This run uses the IHP SG13G2 PDK with a modified .lib file. The gates' delay, capacitance and power values were changed, so the results differ from those of the original IHP SG13G2. The other PDK files (.lef, .gds, wire RC) are unchanged.

<file path="src/rtl/envelope_bank_if.sv">
// Note/step controls into the envelope bank and the per-visit level updates out of it.
interface envelope_bank_if #(
   parameter int VOICES = 8,
   parameter int WIDTH  = 24
);
   localparam int VW = (VOICES > 1) ? $clog2(VOICES) : 1;

   logic [VOICES-1:0] note_on;
   logic [VOICES-1:0] note_off;
   logic [WIDTH-1:0]  attack_step;
   logic [WIDTH-1:0]  decay_step;
   logic [WIDTH-1:0]  release_step;
   logic [WIDTH-1:0]  sustain_level;
   logic              env_valid;
   logic [VW-1:0]     env_voice;
   logic [WIDTH-1:0]  env_data;
   logic [VOICES-1:0] envelope_end;

   modport master (
      output note_on, note_off, attack_step, decay_step, release_step, sustain_level,
      input  env_valid, env_voice, env_data, envelope_end
   );

   modport slave (
      input  note_on, note_off, attack_step, decay_step, release_step, sustain_level,
      output env_valid, env_voice, env_data, envelope_end
   );
endinterface

</file>
<file path="src/rtl/envelope_bank.sv">
// Time-multiplexed ADSR bank: one shared step datapath visits voice v when the
// tick counter equals v, and reports the new level one cycle later.
module envelope_bank #(
   parameter int VOICES    = 8,
   parameter int WIDTH     = 24,
   parameter int TICK_DIV  = 1042,
   parameter int RETRIGGER = 1
) (
   input  logic           clock_50_000_000,
   input  logic           reset,
   envelope_bank_if.slave bus
);
   localparam int VW = (VOICES > 1) ? $clog2(VOICES) : 1;
   localparam int CW = (TICK_DIV > 1) ? $clog2(TICK_DIV) : 1;

   typedef enum logic [2:0] {S_IDLE, S_ATTACK, S_DECAY, S_SUSTAIN, S_RELEASE} state_e;
   typedef enum logic [1:0] {EV_NONE, EV_ON, EV_OFF} event_e;

   state_e            state_q [VOICES];
   state_e            state_d [VOICES];
   logic [WIDTH-1:0]  level_q [VOICES];
   logic [WIDTH-1:0]  level_d [VOICES];
   event_e            pend_q  [VOICES];
   event_e            pend_d  [VOICES];
   logic [CW-1:0]     cnt_q, cnt_d;
   logic              valid_q, valid_d;
   logic [VW-1:0]     voice_q, voice_d;
   logic [WIDTH-1:0]  data_q, data_d;
   logic [VOICES-1:0] end_q, end_d;

   logic              visit;
   logic [VW-1:0]     vidx;
   state_e            cur_st, nxt_st;
   logic [WIDTH-1:0]  cur_lv, nxt_lv;
   logic [WIDTH:0]    atk_sum, dec_diff, rel_diff;
   logic              done;

   assign visit = int'(cnt_q) < VOICES;
   assign vidx  = cnt_q[VW-1:0];

   always_comb begin
      cnt_d   = (cnt_q == CW'(TICK_DIV - 1)) ? '0 : cnt_q + 1'b1;
      state_d = state_q;
      level_d = level_q;
      pend_d  = pend_q;
      valid_d = 1'b0;
      voice_d = voice_q;
      data_d  = data_q;
      end_d   = '0;

      // Pending event is applied before the step, so the visit that consumes it also moves the level.
      cur_st = state_q[vidx];
      cur_lv = level_q[vidx];
      if (pend_q[vidx] == EV_ON) begin
         cur_st = S_ATTACK;
         if (RETRIGGER != 0) cur_lv = '0;
      end else if (pend_q[vidx] == EV_OFF &&
                   (cur_st == S_ATTACK || cur_st == S_DECAY || cur_st == S_SUSTAIN)) begin
         cur_st = S_RELEASE;
      end

      atk_sum  = {1'b0, cur_lv} + {1'b0, bus.attack_step};
      dec_diff = {1'b0, cur_lv} - {1'b0, bus.decay_step};
      rel_diff = {1'b0, cur_lv} - {1'b0, bus.release_step};
      nxt_st   = cur_st;
      nxt_lv   = cur_lv;
      done     = 1'b0;

      unique case (cur_st)
         S_ATTACK: begin
            if (bus.attack_step == '0 || atk_sum >= {1'b0, {WIDTH{1'b1}}}) begin
               nxt_lv = '1;
               nxt_st = S_DECAY;
            end else begin
               nxt_lv = atk_sum[WIDTH-1:0];
            end
         end
         S_DECAY: begin
            if (bus.decay_step == '0 || dec_diff[WIDTH] ||
                dec_diff[WIDTH-1:0] <= bus.sustain_level) begin
               nxt_lv = bus.sustain_level;
               nxt_st = S_SUSTAIN;
            end else begin
               nxt_lv = dec_diff[WIDTH-1:0];
            end
         end
         S_SUSTAIN: nxt_lv = bus.sustain_level;
         S_RELEASE: begin
            if (bus.release_step == '0 || rel_diff[WIDTH] || rel_diff[WIDTH-1:0] == '0) begin
               nxt_lv = '0;
               nxt_st = S_IDLE;
               done   = 1'b1;
            end else begin
               nxt_lv = rel_diff[WIDTH-1:0];
            end
         end
         default: nxt_lv = '0;
      endcase

      // Newest pulse wins; a pulse landing on its own visit survives to the next tick.
      for (int v = 0; v < VOICES; v++) begin
         if (bus.note_on[v])                     pend_d[v] = EV_ON;
         else if (bus.note_off[v])               pend_d[v] = EV_OFF;
         else if (visit && vidx == VW'(v))       pend_d[v] = EV_NONE;
      end

      if (visit) begin
         state_d[vidx] = nxt_st;
         level_d[vidx] = nxt_lv;
         valid_d       = 1'b1;
         voice_d       = vidx;
         data_d        = nxt_lv;
         end_d[vidx]   = done;
      end
   end

   always_ff @(posedge clock_50_000_000) begin
      if (reset) begin
         for (int v = 0; v < VOICES; v++) begin
            state_q[v] <= S_IDLE;
            level_q[v] <= '0;
            pend_q[v]  <= EV_NONE;
         end
         cnt_q   <= '0;
         valid_q <= 1'b0;
         voice_q <= '0;
         data_q  <= '0;
         end_q   <= '0;
      end else begin
         state_q <= state_d;
         level_q <= level_d;
         pend_q  <= pend_d;
         cnt_q   <= cnt_d;
         valid_q <= valid_d;
         voice_q <= voice_d;
         data_q  <= data_d;
         end_q   <= end_d;
      end
   end

   assign bus.env_valid    = valid_q;
   assign bus.env_voice    = voice_q;
   assign bus.env_data     = data_q;
   assign bus.envelope_end = end_q;
endmodule

</file>
<file path="src/flat_wrapper.sv">
// flat-port wrapper written by rule: the top's interface ports become plain ports
module envelope_bank_flat 
#(
   parameter int VOICES    = 8,
   parameter int WIDTH     = 24,
   parameter int TICK_DIV  = 1042,
   parameter int RETRIGGER = 1
)
  (clock_50_000_000, reset, bus_note_on, bus_note_off, bus_attack_step, bus_decay_step, bus_release_step, bus_sustain_level, bus_env_valid, bus_env_voice, bus_env_data, bus_envelope_end);
  envelope_bank_if #(.VOICES(VOICES), .WIDTH(WIDTH)) bus_i ();
  input  logic clock_50_000_000;
  input  logic reset;
  input wire logic [$bits(bus_i.note_on)-1:0] bus_note_on;
  input wire logic [$bits(bus_i.note_off)-1:0] bus_note_off;
  input wire logic [$bits(bus_i.attack_step)-1:0] bus_attack_step;
  input wire logic [$bits(bus_i.decay_step)-1:0] bus_decay_step;
  input wire logic [$bits(bus_i.release_step)-1:0] bus_release_step;
  input wire logic [$bits(bus_i.sustain_level)-1:0] bus_sustain_level;
  output wire logic [$bits(bus_i.env_valid)-1:0] bus_env_valid;
  output wire logic [$bits(bus_i.env_voice)-1:0] bus_env_voice;
  output wire logic [$bits(bus_i.env_data)-1:0] bus_env_data;
  output wire logic [$bits(bus_i.envelope_end)-1:0] bus_envelope_end;
  assign bus_i.note_on = bus_note_on;
  assign bus_i.note_off = bus_note_off;
  assign bus_i.attack_step = bus_attack_step;
  assign bus_i.decay_step = bus_decay_step;
  assign bus_i.release_step = bus_release_step;
  assign bus_i.sustain_level = bus_sustain_level;
  assign bus_env_valid = bus_i.env_valid;
  assign bus_env_voice = bus_i.env_voice;
  assign bus_env_data = bus_i.env_data;
  assign bus_envelope_end = bus_i.envelope_end;
  envelope_bank #(.VOICES(VOICES), .WIDTH(WIDTH), .TICK_DIV(TICK_DIV), .RETRIGGER(RETRIGGER)) u_core (.clock_50_000_000(clock_50_000_000), .reset(reset), .bus(bus_i));
endmodule
</file>
<file path="config.mk">
export PLATFORM = ihp-sg13g2
export DESIGN_NAME = envelope_bank_flat
export DESIGN_NICKNAME = d
export VERILOG_FILES = /design/src/rtl/envelope_bank_if.sv /design/src/rtl/envelope_bank.sv /design/src/flat_wrapper.sv
export SDC_FILE = /design/constraint.sdc
export NUM_CORES = 1
export LEC_CHECK = 0
export BUFFER_PORTS_ARGS = -buffer_cell sg13g2_buf_2
export CAP_MARGIN = 15
export CORE_ASPECT_RATIO = 1.5
export CORE_MARGIN = 22
export CORE_UTILIZATION = 50
export CTS_BUF_LIST = sg13g2_buf_4 sg13g2_buf_8
export CTS_CLUSTER_SIZE = 7
export DETAILED_ROUTE_END_ITERATION = 8
export LIB_FILES = /design/modified/sg13g2_stdcell_typ_1p20V_25C.lib
export PLACE_DENSITY_LB_ADDON = 0.2
export SLEW_MARGIN = 20
export SYNTH_ARGS = -nofsm -noshare
export SYNTH_HDL_FRONTEND = slang
export SYNTH_SLANG_ARGS = --single-unit
</file>
<file path="constraint.sdc">
create_clock -name clock_50_000_000 -period 3.8 [get_ports clock_50_000_000]
set_clock_uncertainty 0.15 [all_clocks]
set_input_delay 0.76 -clock clock_50_000_000 [delete_from_list [all_inputs] [get_ports clock_50_000_000]]
set_output_delay 0.76 -clock clock_50_000_000 [all_outputs]
set_load 0.02 [all_outputs]
</file>
<file path="ihp-sg13g2_excerpts/config.mk">
# Some lines of ihp-sg13g2/config.mk
# A value set with ?= is a default, which the design's own settings replace.
export DONT_USE_CELLS += \
sg13g2_lgcp_1 \
sg13g2_sighold \
sg13g2_slgcp_1 \
sg13g2_dfrbp_2
export MIN_ROUTING_LAYER    ?= Metal2
export MAX_ROUTING_LAYER    ?= Metal5
</file>
<file path="ihp-sg13g2_excerpts/tech.lef">
# Some lines of ihp-sg13g2/lef/sg13g2_tech.lef
LAYER Metal1
  TYPE ROUTING ;
  DIRECTION HORIZONTAL ;
  PITCH 0.42 ;
  WIDTH 0.16 ;
END Metal1
LAYER Metal2
  TYPE ROUTING ;
  DIRECTION VERTICAL ;
  PITCH 0.48 ;
  WIDTH 0.20 ;
END Metal2
LAYER Metal3
  TYPE ROUTING ;
  DIRECTION HORIZONTAL ;
  PITCH 0.42 ;
  WIDTH 0.20 ;
END Metal3
LAYER Metal4
  TYPE ROUTING ;
  DIRECTION VERTICAL ;
  PITCH 0.48 ;
  WIDTH 0.20 ;
END Metal4
LAYER Metal5
  TYPE ROUTING ;
  DIRECTION HORIZONTAL ;
  PITCH 0.42 ;
  WIDTH 0.20 ;
END Metal5
# Some lines of ihp-sg13g2/lef/sg13g2_stdcell.lef
SITE CoreSite
  CLASS CORE ;
  SIZE 0.48 BY 3.78 ;
END CoreSite
</file>
<file path="ihp-sg13g2_excerpts/setRC.tcl">
# Some lines of ihp-sg13g2/setRC.tcl
# Resistance in kohm and capacitance in pF, per um of wire. Final timing uses extracted values instead.
set_layer_rc -layer Metal2 -resistance 2.53519E-03 -capacitance 1.69121E-04
set_layer_rc -layer Metal3 -resistance 1.54329E-03 -capacitance 1.82832E-04
set_layer_rc -layer Metal4 -resistance 6.31424E-04 -capacitance 1.66454E-04
set_layer_rc -layer Metal5 -resistance 6.84051E-04 -capacitance 8.57431E-05
set_wire_rc -signal -resistance 2.07259E-03 -capacitance 1.73072E-04
set_wire_rc -clock -resistance 2.48603E-03 -capacitance 1.44812E-04
</file>
<file path="ihp-sg13g2_excerpts/modified/cells.lib">
/* modified .lib: these are not the original PDK's values */
/* An excerpt, not the whole library; the values are the modified ones that the flow read. Cells:
   for some kinds of gate, the type with the most total area after synthesis of run 1. Some cells of
   the worst setup path after synthesis of run 1 are included. Delay tables are given for some arcs
   of that path, cut to the rows and columns near its slews and loads. Where several tables fit an
   arc's edges, the slowest sets its delay; tables that set no delay on this path are left out. The
   other tables are samples, cut to their first index points. Everything else is left out. */
/* /design/modified/sg13g2_stdcell_typ_1p20V_25C.lib (modified) */
library (sg13g2_stdcell_typ_1p20V_25C) {
  delay_model : table_lookup;
  capacitive_load_unit (1,pf);
  leakage_power_unit : "1pW";
  time_unit : "1ns";
  voltage_unit : "1V";
  nom_voltage : 1.2;
  power_lut_template (POWER_7x7ds1) {
    variable_1 : input_transition_time;
    variable_2 : total_output_net_capacitance;
  }
  lu_table_template (TIMING_DELAY_7x7ds1) {
    variable_1 : input_net_transition;
    variable_2 : total_output_net_capacitance;
  }
  power_lut_template (passive_POWER_7x1ds1) {
    variable_1 : input_transition_time;
  }
  cell (sg13g2_a21oi_1) {
    area : 9.072;
    cell_leakage_power : 41.2117;
    pin (Y) {
      direction : "output";
      function : "!((A1*A2)+B1)";
      max_capacitance : 0.3;
      internal_power () {
        related_pin : "B1";
        rise_power (POWER_7x7ds1) {
          index_1 ("0.0186, 0.0966");
          index_2 ("0.001, 0.0234");
          values ( \
            "0.0014772, 0.00177194", \
            "0.00143805, 0.00160801" \
          );
        }
      }
    }
    pin (A1) {
      direction : "input";
      capacitance : 0.00247141;
    }
    pin (A2) {
      direction : "input";
      capacitance : 0.00250058;
    }
    pin (B1) {
      direction : "input";
      capacitance : 0.0023602;
    }
  }
  cell (sg13g2_a221oi_1) {
    area : 14.5152;
    pin (Y) {
      direction : "output";
      function : "!((A1*A2)+(B1*B2)+C1)";
      max_capacitance : 0.3;
      timing () {
        related_pin : "B2";
        timing_sense : negative_unate;
        timing_type : combinational;
        when : "(A1 * !A2 * B1 * !C1)";
        cell_fall (TIMING_DELAY_7x7ds1) {
          index_1 ("0.0966, 0.174, 0.3294");
          index_2 ("0.001, 0.0234");
          values ( \
            "0.0504043, 0.114736", \
            "0.0632677, 0.135277", \
            "0.0815056, 0.169302" \
          );
        }
      }
    }
    pin (A1) {
      direction : "input";
      capacitance : 0.00243257;
    }
    pin (A2) {
      direction : "input";
      capacitance : 0.00246203;
    }
    pin (B1) {
      direction : "input";
      capacitance : 0.00239811;
    }
    pin (B2) {
      direction : "input";
      capacitance : 0.00247688;
    }
    pin (C1) {
      direction : "input";
      capacitance : 0.00234184;
    }
  }
  cell (sg13g2_and2_1) {
    area : 9.072;
    cell_leakage_power : 78.4377;
    pin (X) {
      direction : "output";
      function : "(A*B)";
      max_capacitance : 0.3;
      timing () {
        related_pin : "A";
        timing_sense : positive_unate;
        timing_type : combinational;
        cell_rise (TIMING_DELAY_7x7ds1) {
          index_1 ("0.0186, 0.0966");
          index_2 ("0.001, 0.0234, 0.039");
          values ( \
            "0.0735902, 0.149941, 0.198451", \
            "0.109321, 0.186752, 0.235178" \
          );
        }
      }
    }
    pin (A) {
      direction : "input";
      capacitance : 0.00302565;
    }
    pin (B) {
      direction : "input";
      capacitance : 0.00301798;
    }
  }
  cell (sg13g2_buf_1) {
    area : 7.2576;
    cell_leakage_power : 37.5078;
    pin (X) {
      direction : "output";
      function : "A";
      max_capacitance : 0.3;
    }
    pin (A) {
      direction : "input";
      capacitance : 0.00251236;
    }
  }
  cell (sg13g2_buf_4) {
    area : 14.5152;
    pin (X) {
      direction : "output";
      function : "A";
      max_capacitance : 1.2;
      timing () {
        related_pin : "A";
        timing_sense : positive_unate;
        timing_type : combinational;
        cell_fall (TIMING_DELAY_7x7ds1) {
          index_1 ("0.0186, 0.0966, 0.174");
          index_2 ("0.001, 0.0936");
          values ( \
            "0.0480823, 0.0975174", \
            "0.0768807, 0.127092", \
            "0.0958843, 0.147702" \
          );
        }
      }
    }
    pin (A) {
      direction : "input";
      capacitance : 0.00410939;
    }
  }
  cell (sg13g2_dfrbpq_1) {
    area : 48.9888;
    cell_leakage_power : 372.677;
    pin (Q) {
      direction : "output";
      function : "IQ";
      max_capacitance : 0.3;
      timing () {
        related_pin : "CLK";
        timing_sense : non_unate;
        timing_type : rising_edge;
        cell_rise (TIMING_DELAY_7x7ds1) {
          index_1 ("0.0186, 0.0966");
          index_2 ("0.001, 0.0234, 0.039");
          values ( \
            "0.132865, 0.188323, 0.225141", \
            "0.164801, 0.220747, 0.257664" \
          );
        }
      }
    }
    pin (CLK) {
      direction : "input";
      capacitance : 0.00279738;
      internal_power () {
        rise_power (passive_POWER_7x1ds1) {
          index_1 ("0.0186, 0.0966, 0.174");
          values ( \
            "0.0117096, 0.0113001, 0.0113281" \
          );
        }
      }
    }
    pin (D) {
      direction : "input";
      capacitance : 0.00143382;
    }
    pin (RESET_B) {
      direction : "input";
      capacitance : 0.00513753;
    }
    ff (IQ,IQN) {
      clear : "RESET_B'";
      clocked_on : "CLK";
      next_state : "D";
    }
  }
  cell (sg13g2_inv_1) {
    area : 5.4432;
    cell_leakage_power : 43.4722;
    pin (Y) {
      direction : "output";
      function : "!(A)";
      max_capacitance : 0.3;
      timing () {
        related_pin : "A";
        timing_sense : negative_unate;
        timing_type : combinational;
        cell_rise (TIMING_DELAY_7x7ds1) {
          index_1 ("0.0186, 0.0966");
          index_2 ("0.001, 0.0234, 0.039");
          values ( \
            "0.013984, 0.0577299, 0.0871332", \
            "0.0270867, 0.0866177, 0.117193" \
          );
        }
      }
    }
    pin (A) {
      direction : "input";
      capacitance : 0.0029248;
    }
  }
  cell (sg13g2_mux2_1) {
    area : 18.144;
    cell_leakage_power : 86.2186;
    pin (X) {
      direction : "output";
      function : "(!S*A0)+(S*A1)";
      max_capacitance : 0.3;
    }
    pin (A0) {
      direction : "input";
      capacitance : 0.00283616;
    }
    pin (A1) {
      direction : "input";
      capacitance : 0.0029423;
    }
    pin (S) {
      direction : "input";
      capacitance : 0.00515132;
    }
  }
  cell (sg13g2_mux2_2) {
    area : 19.9584;
    pin (X) {
      direction : "output";
      function : "(!S*A0)+(S*A1)";
      max_capacitance : 0.6;
      timing () {
        related_pin : "S";
        timing_sense : negative_unate;
        timing_type : combinational;
        when : "(A0 * !A1)";
        cell_fall (TIMING_DELAY_7x7ds1) {
          index_1 ("0.0186, 0.0966");
          index_2 ("0.001, 0.0468");
          values ( \
            "0.135966, 0.202771", \
            "0.164319, 0.231339" \
          );
        }
      }
    }
    pin (A0) {
      direction : "input";
      capacitance : 0.00282752;
    }
    pin (A1) {
      direction : "input";
      capacitance : 0.00293278;
    }
    pin (S) {
      direction : "input";
      capacitance : 0.00514302;
    }
  }
  cell (sg13g2_nand2_1) {
    area : 7.2576;
    cell_leakage_power : 42.2477;
    pin (Y) {
      direction : "output";
      function : "!(A*B)";
      max_capacitance : 0.3;
    }
    pin (A) {
      direction : "input";
      capacitance : 0.00236646;
    }
    pin (B) {
      direction : "input";
      capacitance : 0.00244206;
    }
  }
  cell (sg13g2_nand3b_1) {
    area : 12.7008;
    pin (Y) {
      direction : "output";
      function : "!(!A_N*B*C)";
      max_capacitance : 0.3;
      timing () {
        related_pin : "B";
        timing_sense : negative_unate;
        timing_type : combinational;
        cell_fall (TIMING_DELAY_7x7ds1) {
          index_1 ("0.0186, 0.0966, 0.174");
          index_2 ("0.001, 0.0234");
          values ( \
            "0.0455475, 0.15586", \
            "0.0656326, 0.183011", \
            "0.0793929, 0.208202" \
          );
        }
      }
    }
    pin (A_N) {
      direction : "input";
      capacitance : 0.0018225;
    }
    pin (B) {
      direction : "input";
      capacitance : 0.00243793;
    }
    pin (C) {
      direction : "input";
      capacitance : 0.00245167;
    }
  }
  cell (sg13g2_nor2_1) {
    area : 7.2576;
    cell_leakage_power : 47.2664;
    pin (Y) {
      direction : "output";
      function : "!(A+B)";
      max_capacitance : 0.3;
    }
    pin (A) {
      direction : "input";
      capacitance : 0.00297987;
    }
    pin (B) {
      direction : "input";
      capacitance : 0.00286068;
    }
  }
  cell (sg13g2_nor2_2) {
    area : 10.8864;
    pin (Y) {
      direction : "output";
      function : "!(A+B)";
      max_capacitance : 0.3;
      timing () {
        related_pin : "A";
        timing_sense : negative_unate;
        timing_type : combinational;
        cell_rise (TIMING_DELAY_7x7ds1) {
          index_1 ("0.0186, 0.0966");
          index_2 ("0.001, 0.0234");
          values ( \
            "0.0283641, 0.0764662", \
            "0.0451642, 0.0985666" \
          );
        }
      }
    }
    pin (A) {
      direction : "input";
      capacitance : 0.00568725;
    }
    pin (B) {
      direction : "input";
      capacitance : 0.00549223;
    }
  }
  cell (sg13g2_o21ai_1) {
    area : 9.072;
    cell_leakage_power : 49.3896;
    pin (Y) {
      direction : "output";
      function : "!((A1+A2)*B1)";
      max_capacitance : 0.3;
      timing () {
        related_pin : "A1";
        timing_sense : negative_unate;
        timing_type : combinational;
        cell_fall (TIMING_DELAY_7x7ds1) {
          index_1 ("0.0186, 0.0966, 0.174");
          index_2 ("0.001, 0.0234, 0.039");
          values ( \
            "0.0514404, 0.156936, 0.228767", \
            "0.0812655, 0.195976, 0.268326", \
            "0.0997735, 0.228991, 0.304199" \
          );
        }
      }
      internal_power () {
        related_pin : "B1";
        rise_power (POWER_7x7ds1) {
          index_1 ("0.0186, 0.0966, 0.174");
          index_2 ("0.001, 0.0234");
          values ( \
            "0.00214041, 0.00278949", \
            "0.00194658, 0.00249118", \
            "0.00213398, 0.00230836" \
          );
        }
      }
    }
    pin (A1) {
      direction : "input";
      capacitance : 0.00259609;
    }
    pin (A2) {
      direction : "input";
      capacitance : 0.00257226;
    }
    pin (B1) {
      direction : "input";
      capacitance : 0.00247142;
    }
  }
  cell (sg13g2_or2_1) {
    area : 9.072;
    cell_leakage_power : 57.4475;
    pin (X) {
      direction : "output";
      function : "(A+B)";
      max_capacitance : 0.3;
    }
    pin (A) {
      direction : "input";
      capacitance : 0.00224656;
    }
    pin (B) {
      direction : "input";
      capacitance : 0.00209038;
    }
  }
  cell (sg13g2_or3_1) {
    area : 12.7008;
    pin (X) {
      direction : "output";
      function : "(A+B+C)";
      max_capacitance : 0.3;
      timing () {
        related_pin : "B";
        timing_sense : positive_unate;
        timing_type : combinational;
        cell_fall (TIMING_DELAY_7x7ds1) {
          index_1 ("0.0186, 0.0966, 0.174");
          index_2 ("0.001, 0.0234, 0.039");
          values ( \
            "0.139637, 0.221372, 0.262617", \
            "0.170336, 0.252364, 0.294054", \
            "0.193114, 0.276867, 0.31883" \
          );
        }
      }
    }
    pin (A) {
      direction : "input";
      capacitance : 0.00236075;
    }
    pin (B) {
      direction : "input";
      capacitance : 0.00230014;
    }
    pin (C) {
      direction : "input";
      capacitance : 0.0021868;
    }
  }
  cell (sg13g2_tiehi) {
    area : 7.2576;
    cell_leakage_power : 24.3878;
    pin (L_HI) {
      direction : "output";
      function : "1";
    }
  }
  cell (sg13g2_xnor2_1) {
    area : 14.5152;
    cell_leakage_power : 134.389;
    pin (Y) {
      direction : "output";
      function : "!(A^B)";
      max_capacitance : 0.3;
      timing () {
        related_pin : "A";
        timing_sense : non_unate;
        timing_type : combinational;
        cell_rise (TIMING_DELAY_7x7ds1) {
          index_1 ("0.0186, 0.0966, 0.174");
          index_2 ("0.001, 0.0234");
          values ( \
            "0.0353575, 0.12117", \
            "0.0532596, 0.142079", \
            "0.0643807, 0.160139" \
          );
        }
      }
    }
    pin (A) {
      direction : "input";
      capacitance : 0.00545314;
    }
    pin (B) {
      direction : "input";
      capacitance : 0.00493566;
    }
  }
}
</file>
The following results are with the modified .lib, not the original.
# ---- Word level (Yosys, flattened, before mapping)
# Index checks and enable logic that the tools add are counted.
dict set report word_totals {
  regBits 279
  out_inout_bits 36
  wordCells 172
  input_bits 114
}
dict set report classes {
  n_reduce_logical 49
  muxes 55
  add_sub_neg 4
  order_cmp 7
  bitwise_logic 3
  eq_ne 17
}
# cell count
set op_table {}
lappend op_table {{bitwise mux 192 bit} 1}
lappend op_table {{2-to-1 mux 24 bit} 7}
lappend op_table {{zero test 24 bit} 4}
lappend op_table {{case mux 24 bit (4 select lines)} 1}
lappend op_table {{binary-select mux 24 bit (select 3 bit)} 1}
lappend op_table {{demux 24 bit (select 3 bit)} 1}
lappend op_table {{subtractor 24 x 24 -> 25 bit} 2}
lappend op_table {{2-to-1 mux 2 bit} 18}
lappend op_table {{adder 24 x 24 -> 25 bit} 1}
lappend op_table {{>= comparator 25 x 24 -> 1 bit (second input constant)} 1}
lappend op_table {{bitwise mux 24 bit} 1}
lappend op_table {{<= comparator 24 bit} 1}
lappend op_table {{2-to-1 mux 3 bit} 8}
lappend op_table {{nonzero test 3 bit} 8}
lappend op_table {{OR reduction 2 bit} 10}
lappend op_table {{== test 3 x 2 -> 1 bit (second input constant)} 6}
lappend op_table {{nonzero test 2 bit} 8}
lappend op_table {{== test 3 bit (second input constant)} 5}
lappend op_table {{2-to-1 mux 1 bit} 12}
lappend op_table {{adder 11 x 1 -> 11 bit (second input constant)} 1}
lappend op_table {{== test 11 bit (second input constant)} 1}
lappend op_table {{logical AND 1 bit} 11}
lappend op_table {{< comparator 11 x 4 -> 1 bit (second input constant)} 1}
lappend op_table {{binary-select mux 3 bit (select 3 bit)} 1}
lappend op_table {{16 further kinds} 24}

# ---- Longest topological paths before layout
# Gate-level depths: netlist of run 1.
dict set report logic_depth {
  depth_word 13
  mapped_depth 31
  ltp_nobuf 18
}

# ---- Least setup slack after synthesis of run 1
# No wires, ideal clock.
dict set report synth_timing {
  kind {input-to-reg}
  from {in bus_decay_step[0]}
  to {reg u_core.data_q[14] (netlist: u_core.bus.env_data[14])}
  setup_time_ns 0.100
  path_slack_ns 0.616
  path_stages 24
  arrival_ns 2.934
  cell_sequence {buf_1 -> nand4_1 -> o21ai_1 -> a221oi_1 -> buf_4 -> nor2_2 -> o21ai_1 -> buf_2 -> a221oi_1 -> buf_4 -> mux2_2 -> o21ai_1 -> nand4_1 -> buf_2 -> or3_1 -> o21ai_1 -> a221oi_1 -> or4_1 -> buf_8 -> buf_16 -> nand3_1 -> nand3b_1 -> buf_8 -> a21oi_2}
}
dict set report synth_between {
  elab_chain_len 5
  elab_cells_between_ends 7
  classes_between {add/sub: 1; order compare: 1; mux: 2; reduce/logical: 3}
}
# element line_no
set synth_lines {}
lappend synth_lines {{start: declaration} flat_wrapper.sv:16} ;# input wire logic [$bits(bus_i.decay_step)-1:0] bus_decay_step;
lappend synth_lines {{subtractor 24 x 24 -> 25 bit / zero test 24 bit (equally long branches)} {envelope_bank.sv:63, envelope_bank.sv:79}}
lappend synth_lines {{<= comparator 24 bit / logical OR 1 bit (equally long branches)} {envelope_bank.sv:80, envelope_bank.sv:79}}
lappend synth_lines {{logical OR 1 bit} envelope_bank.sv:79} ;# if (bus.decay_step == '0 || dec_diff[WIDTH] ||
lappend synth_lines {{2-to-1 mux 24 bit *} envelope_bank.sv:79}
lappend synth_lines {{case mux 24 bit (4 select lines) *} envelope_bank.sv:69} ;# unique case (cur_st)
lappend synth_lines {{end signal: assignment} envelope_bank.sv:136} ;# data_q <= data_d;
lappend synth_lines {{end: declaration} envelope_bank.sv:28} ;# logic [WIDTH-1:0] data_q, data_d;
# Every way passes the cells marked *; elsewhere a longest branch is shown, timed or not.
# A chain may end at the register's enable or synchronous reset.

# ---- Final worst setup path of run 1
dict set report layout_timing {
  from {reg u_core.cnt_q[2]}
  to {reg u_core.data_q[11] (netlist: u_core.bus.env_data[11])}
}
dict set report layout_between {
  elab_chain_len 12
  elab_cells_between_ends 41
  classes_between {add/sub: 3; order compare: 3; eq/ne: 9; mux: 16; bitwise: 1; reduce/logical: 9}
}
# element line_no
set layout_lines {}
lappend layout_lines {{start: declaration} envelope_bank.sv:25} ;# logic [CW-1:0] cnt_q, cnt_d;
lappend layout_lines {{start signal: assignment} envelope_bank.sv:133} ;# cnt_q <= cnt_d;
lappend layout_lines {{branches (longest 12 deep; another with adder 24 x 24 -> 25 bit)} n/a}
# Parallel ways; which one is timed is not known. The select of a mux whose other input is x is not followed.

# ---- Use of the excerpt's cells after synthesis of run 1
# cell_type count area_um2
set synth_cells_by_type {}
lappend synth_cells_by_type {dfrbpq_1 279 13667.9}
lappend synth_cells_by_type {o21ai_1 382 3465.5}
lappend synth_cells_by_type {a21oi_1 354 3211.5}
lappend synth_cells_by_type {buf_1 236 1712.8}
lappend synth_cells_by_type {nor2_1 229 1662.0}
lappend synth_cells_by_type {xnor2_1 98 1422.5}
lappend synth_cells_by_type {mux2_1 67 1215.6}
lappend synth_cells_by_type {nand2_1 155 1124.9}
lappend synth_cells_by_type {a221oi_1 66 958.0}
lappend synth_cells_by_type {buf_4 41 595.1}
lappend synth_cells_by_type {and2_1 64 580.6}
lappend synth_cells_by_type {inv_1 71 386.5}
lappend synth_cells_by_type {or2_1 34 308.4}
lappend synth_cells_by_type {nand3b_1 21 266.7}
lappend synth_cells_by_type {or3_1 13 165.1}
lappend synth_cells_by_type {nor2_2 6 65.3}
lappend synth_cells_by_type {mux2_2 1 20.0}
lappend synth_cells_by_type {tiehi 1 7.3}
lappend synth_cells_by_type {{types not in the excerpt (22)} 635 7932.1}
lappend synth_cells_by_type {{all cells} 2753 38767.8}

# ---- Cell delays on the worst setup path before layout of run 1
# No wires, ideal clock.
dict set report synth_launch {
  kind {input-to-reg}
  port_arrival_ns 0.7600
}
# cell_type arc edge_in_out in_slew_ns fanout load_pF cell_delay_ns t_out_ns
set synth_path_arcs {}
lappend synth_path_arcs {buf_1 {A to X} {rise to rise} 0.0000 9 0.0241 0.0841 0.8441}
lappend synth_path_arcs {nand4_1 {A to Y} {rise to fall} 0.0819 3 0.0073 0.1056 0.9496}
lappend synth_path_arcs {o21ai_1 {A1 to Y} {fall to rise} 0.1000 3 0.0076 0.1593 1.1090}
lappend synth_path_arcs {a221oi_1 {B2 to Y} {rise to fall} 0.1281 1 0.0039 0.0645 1.1734}
lappend synth_path_arcs {buf_4 {A to X} {fall to fall} 0.0482 5 0.0191 0.0687 1.2422}
lappend synth_path_arcs {nor2_2 {A to Y} {fall to rise} 0.0235 1 0.0027 0.0330 1.2752}
lappend synth_path_arcs {o21ai_1 {A1 to Y} {rise to fall} 0.0221 1 0.0029 0.0616 1.3368}
lappend synth_path_arcs {buf_2 {A to X} {fall to fall} 0.0418 3 0.0102 0.0649 1.4016}
lappend synth_path_arcs {a221oi_1 {B1 to Y} {fall to rise} 0.0229 1 0.0043 0.0796 1.4812}
lappend synth_path_arcs {buf_4 {A to X} {rise to rise} 0.0778 6 0.0234 0.0932 1.5744}
lappend synth_path_arcs {mux2_2 {S to X} {rise to fall} 0.0327 3 0.0085 0.1520 1.7264}
lappend synth_path_arcs {o21ai_1 {A1 to Y} {fall to rise} 0.0381 2 0.0049 0.1128 1.8392}
lappend synth_path_arcs {nand4_1 {A to Y} {rise to fall} 0.1027 1 0.0029 0.0812 1.9204}
lappend synth_path_arcs {buf_2 {A to X} {fall to fall} 0.0665 3 0.0082 0.0717 1.9921}
lappend synth_path_arcs {or3_1 {B to X} {fall to fall} 0.0213 2 0.0050 0.1555 2.1476}
lappend synth_path_arcs {o21ai_1 {A1 to Y} {fall to rise} 0.0443 1 0.0025 0.0964 2.2440}
lappend synth_path_arcs {a221oi_1 {A2 to Y} {rise to fall} 0.0777 2 0.0080 0.0711 2.3151}
lappend synth_path_arcs {or4_1 {A to X} {fall to fall} 0.0611 1 0.0094 0.2540 2.5691}
lappend synth_path_arcs {buf_8 {A to X} {fall to fall} 0.0680 8 0.0433 0.0782 2.6473}
lappend synth_path_arcs {buf_16 {A to X} {fall to fall} 0.0255 10 0.0271 0.0547 2.7020}
lappend synth_path_arcs {nand3_1 {C to Y} {fall to rise} 0.0164 1 0.0025 0.0283 2.7303}
lappend synth_path_arcs {nand3b_1 {B to Y} {rise to fall} 0.0303 1 0.0094 0.0901 2.8204}
lappend synth_path_arcs {buf_8 {A to X} {fall to fall} 0.0860 9 0.0433 0.0849 2.9053}
lappend synth_path_arcs {a21oi_2 {A1 to Y} {fall to rise} 0.0259 1 0.0014 0.0291 2.9344}
dict set report synth_path_end {
  arrival_ns 2.9344
  required_time_ns 3.5504
  path_slack_ns 0.6160
}

The following results are with the modified .lib, not the original.
==> flow_metrics.env, run 1 <==
export IMPL_start_kind="flip-flop"
export IMPL_p_sw_frac=0.284
export IMPL_hold_slack_ns=0.0807
export IMPL_wl_metal3_um=41900
export IMPL_vias=22356
export IMPL_synth_top_cell_area_share=0.353
export IMPL_yosys_area_top_type="dfrbpq_1"
export IMPL_hp_class="flip-flop to flip-flop"
export IMPL_fill_cells=4492
export IMPL_pwr_share_clk=0.178
export IMPL_cts_num_sinks=279
export IMPL_grt_usage=0.131
export IMPL_drc_errors=0
export IMPL_clk_pin_slew_ns=0.02
export IMPL_seq_power_share=0.537
export IMPL_crit_buf_inv=6
export IMPL_intPower_uw=6060
export IMPL_fmax_mhz=276
export IMPL_start_util=0.502
export IMPL_crit_required_ns=3.77
export IMPL_status="finished clean"
export IMPL_dp_cells=3143
export IMPL_overflow=0
export IMPL_dr_wl_metal4_um=14200
export IMPL_path_cells="buf_1, and2_1, buf_1, a22oi_1, nor2_1, nor2_1, nor3_1, or2_1, or2_1, a221oi_1, o21ai_1, or3_1, nand4_1, or3_1, o21ai_1, a221oi_1, or4_1, buf_4, buf_2, a21oi_1, nor4_2, buf_2, buf_2, a21oi_1"
export IMPL_antenna_found_initial=0
export IMPL_drv_cap=0
export IMPL_drt_wl_total_um=108000
export IMPL_clock_path_buffers=3
export IMPL_post_route_min_period_ns=3.62
export IMPL_die_height_um=385
export IMPL_ctsHtreeMaxLevel=3
export IMPL_area_growth_pct=10.8
export IMPL_netlist_top_cells_area="dfrbpq_1, o21ai_1, a21oi_1"
export IMPL_final_max_slew_viol_count=0
export IMPL_layout_nets=3339
export IMPL_utilization=0.556
export IMPL_drv_fanout=0
export IMPL_ys_warn_count=1
export IMPL_synth_seq_cells=279
export IMPL_power_switching_uw=2410
export IMPL_grt_first_pass_wirelength_um=156000
export IMPL_cpPeakStageDelay_ns=0.38
export IMPL_worstMarginPinSlew_ns=0.557
export IMPL_cts_tree="done"
export IMPL_grt_pass1_vias=20813
export IMPL_ios=150
export IMPL_path_common_cell="buf_2"
export IMPL_die_w_um=271
export IMPL_crit_family="simple AND/OR/NAND/NOR gates"
export IMPL_setup_tns_ns=0
export IMPL_end_kind="flip-flop"
export IMPL_critPathKind="flip-flop to flip-flop"
export IMPL_postSynthAreaPerCell_um2=14.1
export IMPL_regArea_um2=13700
export IMPL_combinationalPowerShare=0.285
export IMPL_finalHoldViolCount=0
export IMPL_antennaDiodeCount=0
export IMPL_tap_cells=0
export IMPL_final_cells=3224
export IMPL_numCtsBuffers=49
export IMPL_dp_hpwl_um=89400
export IMPL_gp_congestion=0.573
export IMPL_placed_cell_area_um2=41500
export IMPL_antenna_left=0
export IMPL_grt_max_degree=9
export IMPL_drt_pass1_iterations=5
export IMPL_drt_vias_per_instance=6.93
export IMPL_post_route_cells_drive_above_1_share=0.103
export IMPL_power_density_nw_per_um2=197
export IMPL_arrival_ns=3.59
export IMPL_synth_cells=2753
export IMPL_core_area_um2=77200
export IMPL_ir_drop_mv=4.10
export IMPL_cts_root_buf="buf_8"
export IMPL_yosysSeqAreaShare=0.353
export IMPL_period_share=0.953
export IMPL_wl_metal2_um=51700
export IMPL_stdcell_area_um2=42900
export IMPL_post_drt_wl_per_cell_um=33.5
export IMPL_drtIter0Drc=1992
export IMPL_ys_flop_type="dfrbpq_1"
export IMPL_fp_row_count=90
export IMPL_die_area_um2=104000
export IMPL_ys_types=40
export IMPL_multiInputGateArea_um2=21200
export IMPL_maxUsedRoutingLayer="Metal5"
export IMPL_setup_viol=0
export IMPL_max_slew_margin_rel=0.778
export IMPL_p_leak_uw=1.02
export IMPL_io_buffers=149
export IMPL_cts_hold_buffers=0
export IMPL_crit_fanout=8
export IMPL_crit_path_top_delay_cell="and2_1"
export IMPL_netlist_area_um2=38800
export IMPL_insertion_delay_ns=0.22
-- through the flow --
stage               power, µW  worst slack, ns
finish                   8470            0.178
global route             8800          -0.0387
CTS                      8390            0.133
detailed placement       6890            0.160
global placement         6840            0.209
floorplan                6180            0.616
-- cell families (layout without fill, tap and decap cells) --
group	Yosys count	count (layout)	synth area share
DFF	279	279	0.353
buffers and inverters	437	630	0.101
other	1	279	0.000187
AOI/OAI and AO/OA	919	919	0.233
muxes	90	90	0.0535
xor gates and xnor gates	138	138	0.0517
and+or+nand+nor	889	889	0.208
-- layout make-up --
| cell class | instances | share of cell area |
|---|---|---|
| clock buffer | 49 | 0.0269 |
| clock inverter | 1 | 0.000127 |
| inverter | 72 | 0.00917 |
| multi-input combinational | 2036 | 0.494 |
| sequential | 279 | 0.318 |
| tie | 279 | 0.0472 |
| timing repair buffer | 508 | 0.104 |
-- flip-flops by register name, summed over array words and instances (netlist names) --
| signal | flops |
|---|---|
| u_core.bus.envelope_end | 8 |
| u_core.bus.env_valid | 1 |
| u_core.cnt_q | 11 |
| u_core.bus.env_data | 24 |
| u_core.pend_q | 16 |
| u_core.level_q | 192 |
| u_core.state_q | 24 |
| u_core.bus.env_voice | 3 |
-- power by group through the flow --
stage / logic (µW) / registers [µW] / clock network (µW)
2_1_floorplan: 1600 / 4580 / 0
3_3_place_gp: 2270 / 4580 / 0
3_5_place_dp: 2310 / 4580 / 0
4_1_cts: 2320 / 4550 / 1510
5_1_grt: 2620 / 4560 / 1620
6_report: 2410 / 4550 / 1510
-- path summary, 6_finish.rpt --
check | from | to | slack (ns) | depth (start not counted)
hold / removal | u_core.bus.env_voice[2] | u_core.bus.env_voice[2] | 0.08 | 2
setup reg to reg | u_core.cnt_q[2] | u_core.bus.env_data[11] | 0.18 | 24
hold reg to reg | u_core.bus.env_voice[2] | u_core.bus.env_voice[2] | 0.08 | 2
setup / recovery | u_core.cnt_q[2] | u_core.bus.env_data[11] | 0.18 | 24
-- tightest hold or removal path, delay by kind of cell, from the launching register on --
| family | cells | cell delay [ns] |
|---|---|---|
| AO/OA/AOI/OAI | 1 | 0.03 |
| flip-flops | 1 | 0.14 |
| AND/OR/NAND/NOR | 1 | 0.03 |
-- cell usage after synthesis, drive strengths merged (63+ instances only) --
| cell type | n |
|---|---|
| a221oi | 66 |
| and2 | 64 |
| mux2 | 68 |
| nor3 | 103 |
| nand2 | 156 |
| nor2 | 235 |
| inv | 72 |
| nand3 | 63 |
| nor4 | 70 |
| xnor2 | 98 |
| dfrbpq | 279 |
| buf | 365 |
| o21ai | 382 |
| a21oi | 374 |
-- layout by cell type, fill, tap and decap left out, types with 3 or more instances in the layout --
master | synthesis | final
or4_1 | 7 | 7
a221oi_1 | 66 | 66
and2_1 | 64 | 63
mux2_1 | 67 | 67
nor2b_1 | 39 | 39
and3_1 | 21 | 21
nand2_1 | 155 | 155
nand3b_1 | 21 | 21
nand4_1 | 27 | 27
buf_1 | 236 | 283
xnor2_1 | 98 | 98
a21oi_1 | 354 | 353
nor4_2 | 20 | 22
nor3_1 | 100 | 100
buf_2 | 66 | 189
mux4_1 | 22 | 22
buf_8 | 18 | 69
buf_4 | 41 | 16
o21ai_1 | 382 | 382
a21o_1 | 36 | 36
tiehi | 1 | 279
nor2_2 | 6 | 6
a21oi_2 | 20 | 21
xor2_1 | 40 | 40
dfrbpq_1 | 279 | 278
a22oi_1 | 61 | 61
nor2_1 | 229 | 229
nor3_2 | 3 | 3
nand3_1 | 63 | 63
or3_1 | 13 | 13
and4_1 | 5 | 5
nor4_1 | 50 | 48
nand2b_1 | 30 | 30
inv_1 | 71 | 72
or2_1 | 34 | 34
-- layer usage --
metal,up-vias,GRT usage
Metal5,-,0
Metal4,37,0.0305
Metal3,1346,0.179
Metal2,10409,0.335
Metal1,10564,-
-- repair_timing --
action,4_1_cts,5_1_grt
setup buffers,0,31
resized for setup,0,9
setup endpoints to repair,0,210
No activity file was read; power rests on OpenSTA's default activity.
==> inputs of run 2 (changes only) <==
==> constraint.sdc (replaced) <==
create_clock -name clock_50_000_000 -period 3.8 [get_ports clock_50_000_000]
set_clock_uncertainty 0.15 [all_clocks]
set_input_delay 0.38 -clock clock_50_000_000 [delete_from_list [all_inputs] [get_ports clock_50_000_000]]
set_output_delay 0.38 -clock clock_50_000_000 [all_outputs]
set_load 0.02 [all_outputs]
The following results are with the modified .lib, not the original.
==> run 2 against run 1 <==
The flow now finishes with violations (negative setup slack). First-iteration DRC count shrank 3.3%. Total power grew 0.68%. Sequential cell count is the same. Die area is the same. Global-route usage grew 0.14 points. Utilization grew 0.40 points. Design area grew 0.72%. Critical endpoint is now u_core.bus.env_data[1]. Highest routed layer unchanged.
==> flow_metrics.env, run 2 (synthesis gave the netlist of run 1 again) <==
export IMPL_power_uw=8530
export IMPL_clk_pin_slew_ns=0.02
export IMPL_arrival_ns=3.83
export IMPL_cts_hold_buffers=0
export IMPL_wl_metal3_um=42900
export IMPL_violations="negative setup slack"
export IMPL_ctsHtreeMaxLevel=3
export IMPL_combinationalPowerShare=0.289
export IMPL_drv_cap=0
export IMPL_tap_cells=0
export IMPL_io_buffers=149
export IMPL_fp_row_count=90
export IMPL_antenna_found_initial=0
export IMPL_power_switching_uw=2440
export IMPL_gp_congestion=0.572
export IMPL_layout_common_cells="o21ai_1, a21oi_1, buf_1, tiehi, dfrbpq_1"
export IMPL_p_leak_uw=1.01
export IMPL_die_height_um=385
export IMPL_drt_pass1_iterations=5
export IMPL_p_sw_frac=0.287
export IMPL_max_flop_register="u_core.level_q"
export IMPL_post_route_cells_drive_above_1_share=0.105
export IMPL_dp_cells=3127
export IMPL_crit_fanout=8
export IMPL_max_slew_margin_rel=0.753
export IMPL_intPower_uw=6080
export IMPL_setup_viol=8
export IMPL_finalHoldViolCount=0
export IMPL_hp_class="flip-flop to flip-flop"
export IMPL_final_max_slew_viol_count=0
export IMPL_drt_vias_per_instance=6.97
export IMPL_seq_power_share=0.534
export IMPL_layout_nets=3373
export IMPL_path_common_cell="buf_1"
export IMPL_ir_drop_mv=3.57
export IMPL_cts_root_buf="buf_8"
export IMPL_drt_wl_total_um=110000
export IMPL_numCtsBuffers=49
export IMPL_wl_metal2_um=52300
export IMPL_drv_fanout=0
export IMPL_worstMarginPinSlew_ns=0.620
export IMPL_cts_num_sinks=279
export IMPL_post_drt_wl_per_cell_um=33.7
export IMPL_clock_path_buffers=3
export IMPL_dr_wl_metal4_um=14300
export IMPL_insertion_delay_ns=0.23
export IMPL_largest_register_ffs=192
export IMPL_setup_ws_ns=-0.0572
export IMPL_dp_hpwl_um=89100
export IMPL_overflow=0
export IMPL_pwr_share_clk=0.177
export IMPL_final_cells=3258
export IMPL_setup_tns_ns=-0.391
export IMPL_drtIter0Drc=1927
export IMPL_critPathKind="flip-flop to flip-flop"
export IMPL_stdcell_area_um2=43200
export IMPL_vias=22706
export IMPL_antenna_left=0
export IMPL_mostFrequentLayoutCell="o21ai_1"
export IMPL_die_area_um2=104000
export IMPL_power_density_nw_per_um2=197
export IMPL_grt_pass1_vias=21109
export IMPL_ios=150
export IMPL_fmax_mhz=259
export IMPL_status="finished, violations left"
export IMPL_period_share=1.02
export IMPL_drc_errors=0
export IMPL_start_util=0.502
export IMPL_grt_usage=0.133
export IMPL_crit_required_ns=3.77
export IMPL_cts_tree="done"
export IMPL_start_kind="flip-flop"
export IMPL_end_kind="flip-flop"
export IMPL_area_growth_pct=11.5
export IMPL_crit_path_top_delay_cell="dfrbpq_1"
export IMPL_placed_cell_area_um2=41300
export IMPL_grt_first_pass_wirelength_um=158000
export IMPL_antennaDiodeCount=0
export IMPL_die_w_um=271
export IMPL_cpPeakStageDelay_ns=0.19
export IMPL_grt_max_degree=9
export IMPL_core_area_um2=77200
export IMPL_post_route_min_period_ns=3.86
## run 2: cell types whose count changed in the layout (fill, tap and decap cells not counted), sizes merged
cell  delta
buf     +34
## run 2: path summary, 6_finish.rpt
check,startpoint,endpoint,slack (ns),depth (start not counted)
setup reg to reg,u_core.cnt_q[2],u_core.bus.env_data[1],-0.06,51
setup / recovery,u_core.cnt_q[2],u_core.bus.env_data[1],-0.06,51
hold / removal,u_core.bus.env_voice[1],u_core.bus.env_voice[1],0.08,2
hold reg to reg,u_core.bus.env_voice[1],u_core.bus.env_voice[1],0.08,2
## run 2: worst max-delay path: cells and delay by family, from the launching register on
kind | cells | cell delay [ns]
compound gates | 4 | 0.26
xor+xnor | 1 | 0.06
buf+inv | 42 | 2.77
flops | 1 | 0.19
simple gates | 4 | 0.32
## run 2: metrics by stage
step | worst slack [ns] | util | hold WS (ns)
floorplan | 0.876 | - | 0.0669
global placement | 0.0295 | 0.535 | 0.0750
detailed placement | -0.0369 | 0.535 | 0.0778
CTS | 0.00310 | 0.551 | 0.0596
global route | -0.177 | 0.560 | 0.0429
finish | -0.0572 | 0.560 | 0.0806
## run 2: per-layer routing
metal,global-route usage,vias up,part of all wire
Metal1,-,10627,-
Metal4,0.0317,41,0.13
Metal5,0,-,0.0019
Metal3,0.182,1400,0.39
Metal2,0.337,10638,0.48
## run 2: final cells by class
cell class | count | area, µm²
Tie cell | 279 | 2020
Multi-Input combinational cell | 2036 | 21200
Inverter | 72 | 394
Clock buffer | 49 | 1160
Fill cell | 4468 | 34000
Timing Repair Buffer | 542 | 4770
Sequential cell | 279 | 13700
Clock inverter | 1 | 5.44
## run 2: power by group through the flow
stage	logic [µW]	clock network, µW	registers (µW)
2_1_floorplan	1600	0	4580
4_1_cts	2330	1520	4550
3_5_place_dp	2300	0	4580
3_3_place_gp	2270	0	4580
5_1_grt	2660	1620	4560
6_report	2460	1510	4550
## run 2: repair_timing
action	CTS	global route
resized for setup	0	17
setup endpoints to repair	8	247
endpoints found under the hold margin	0	0
pin swaps	5	31
setup buffers	5	76
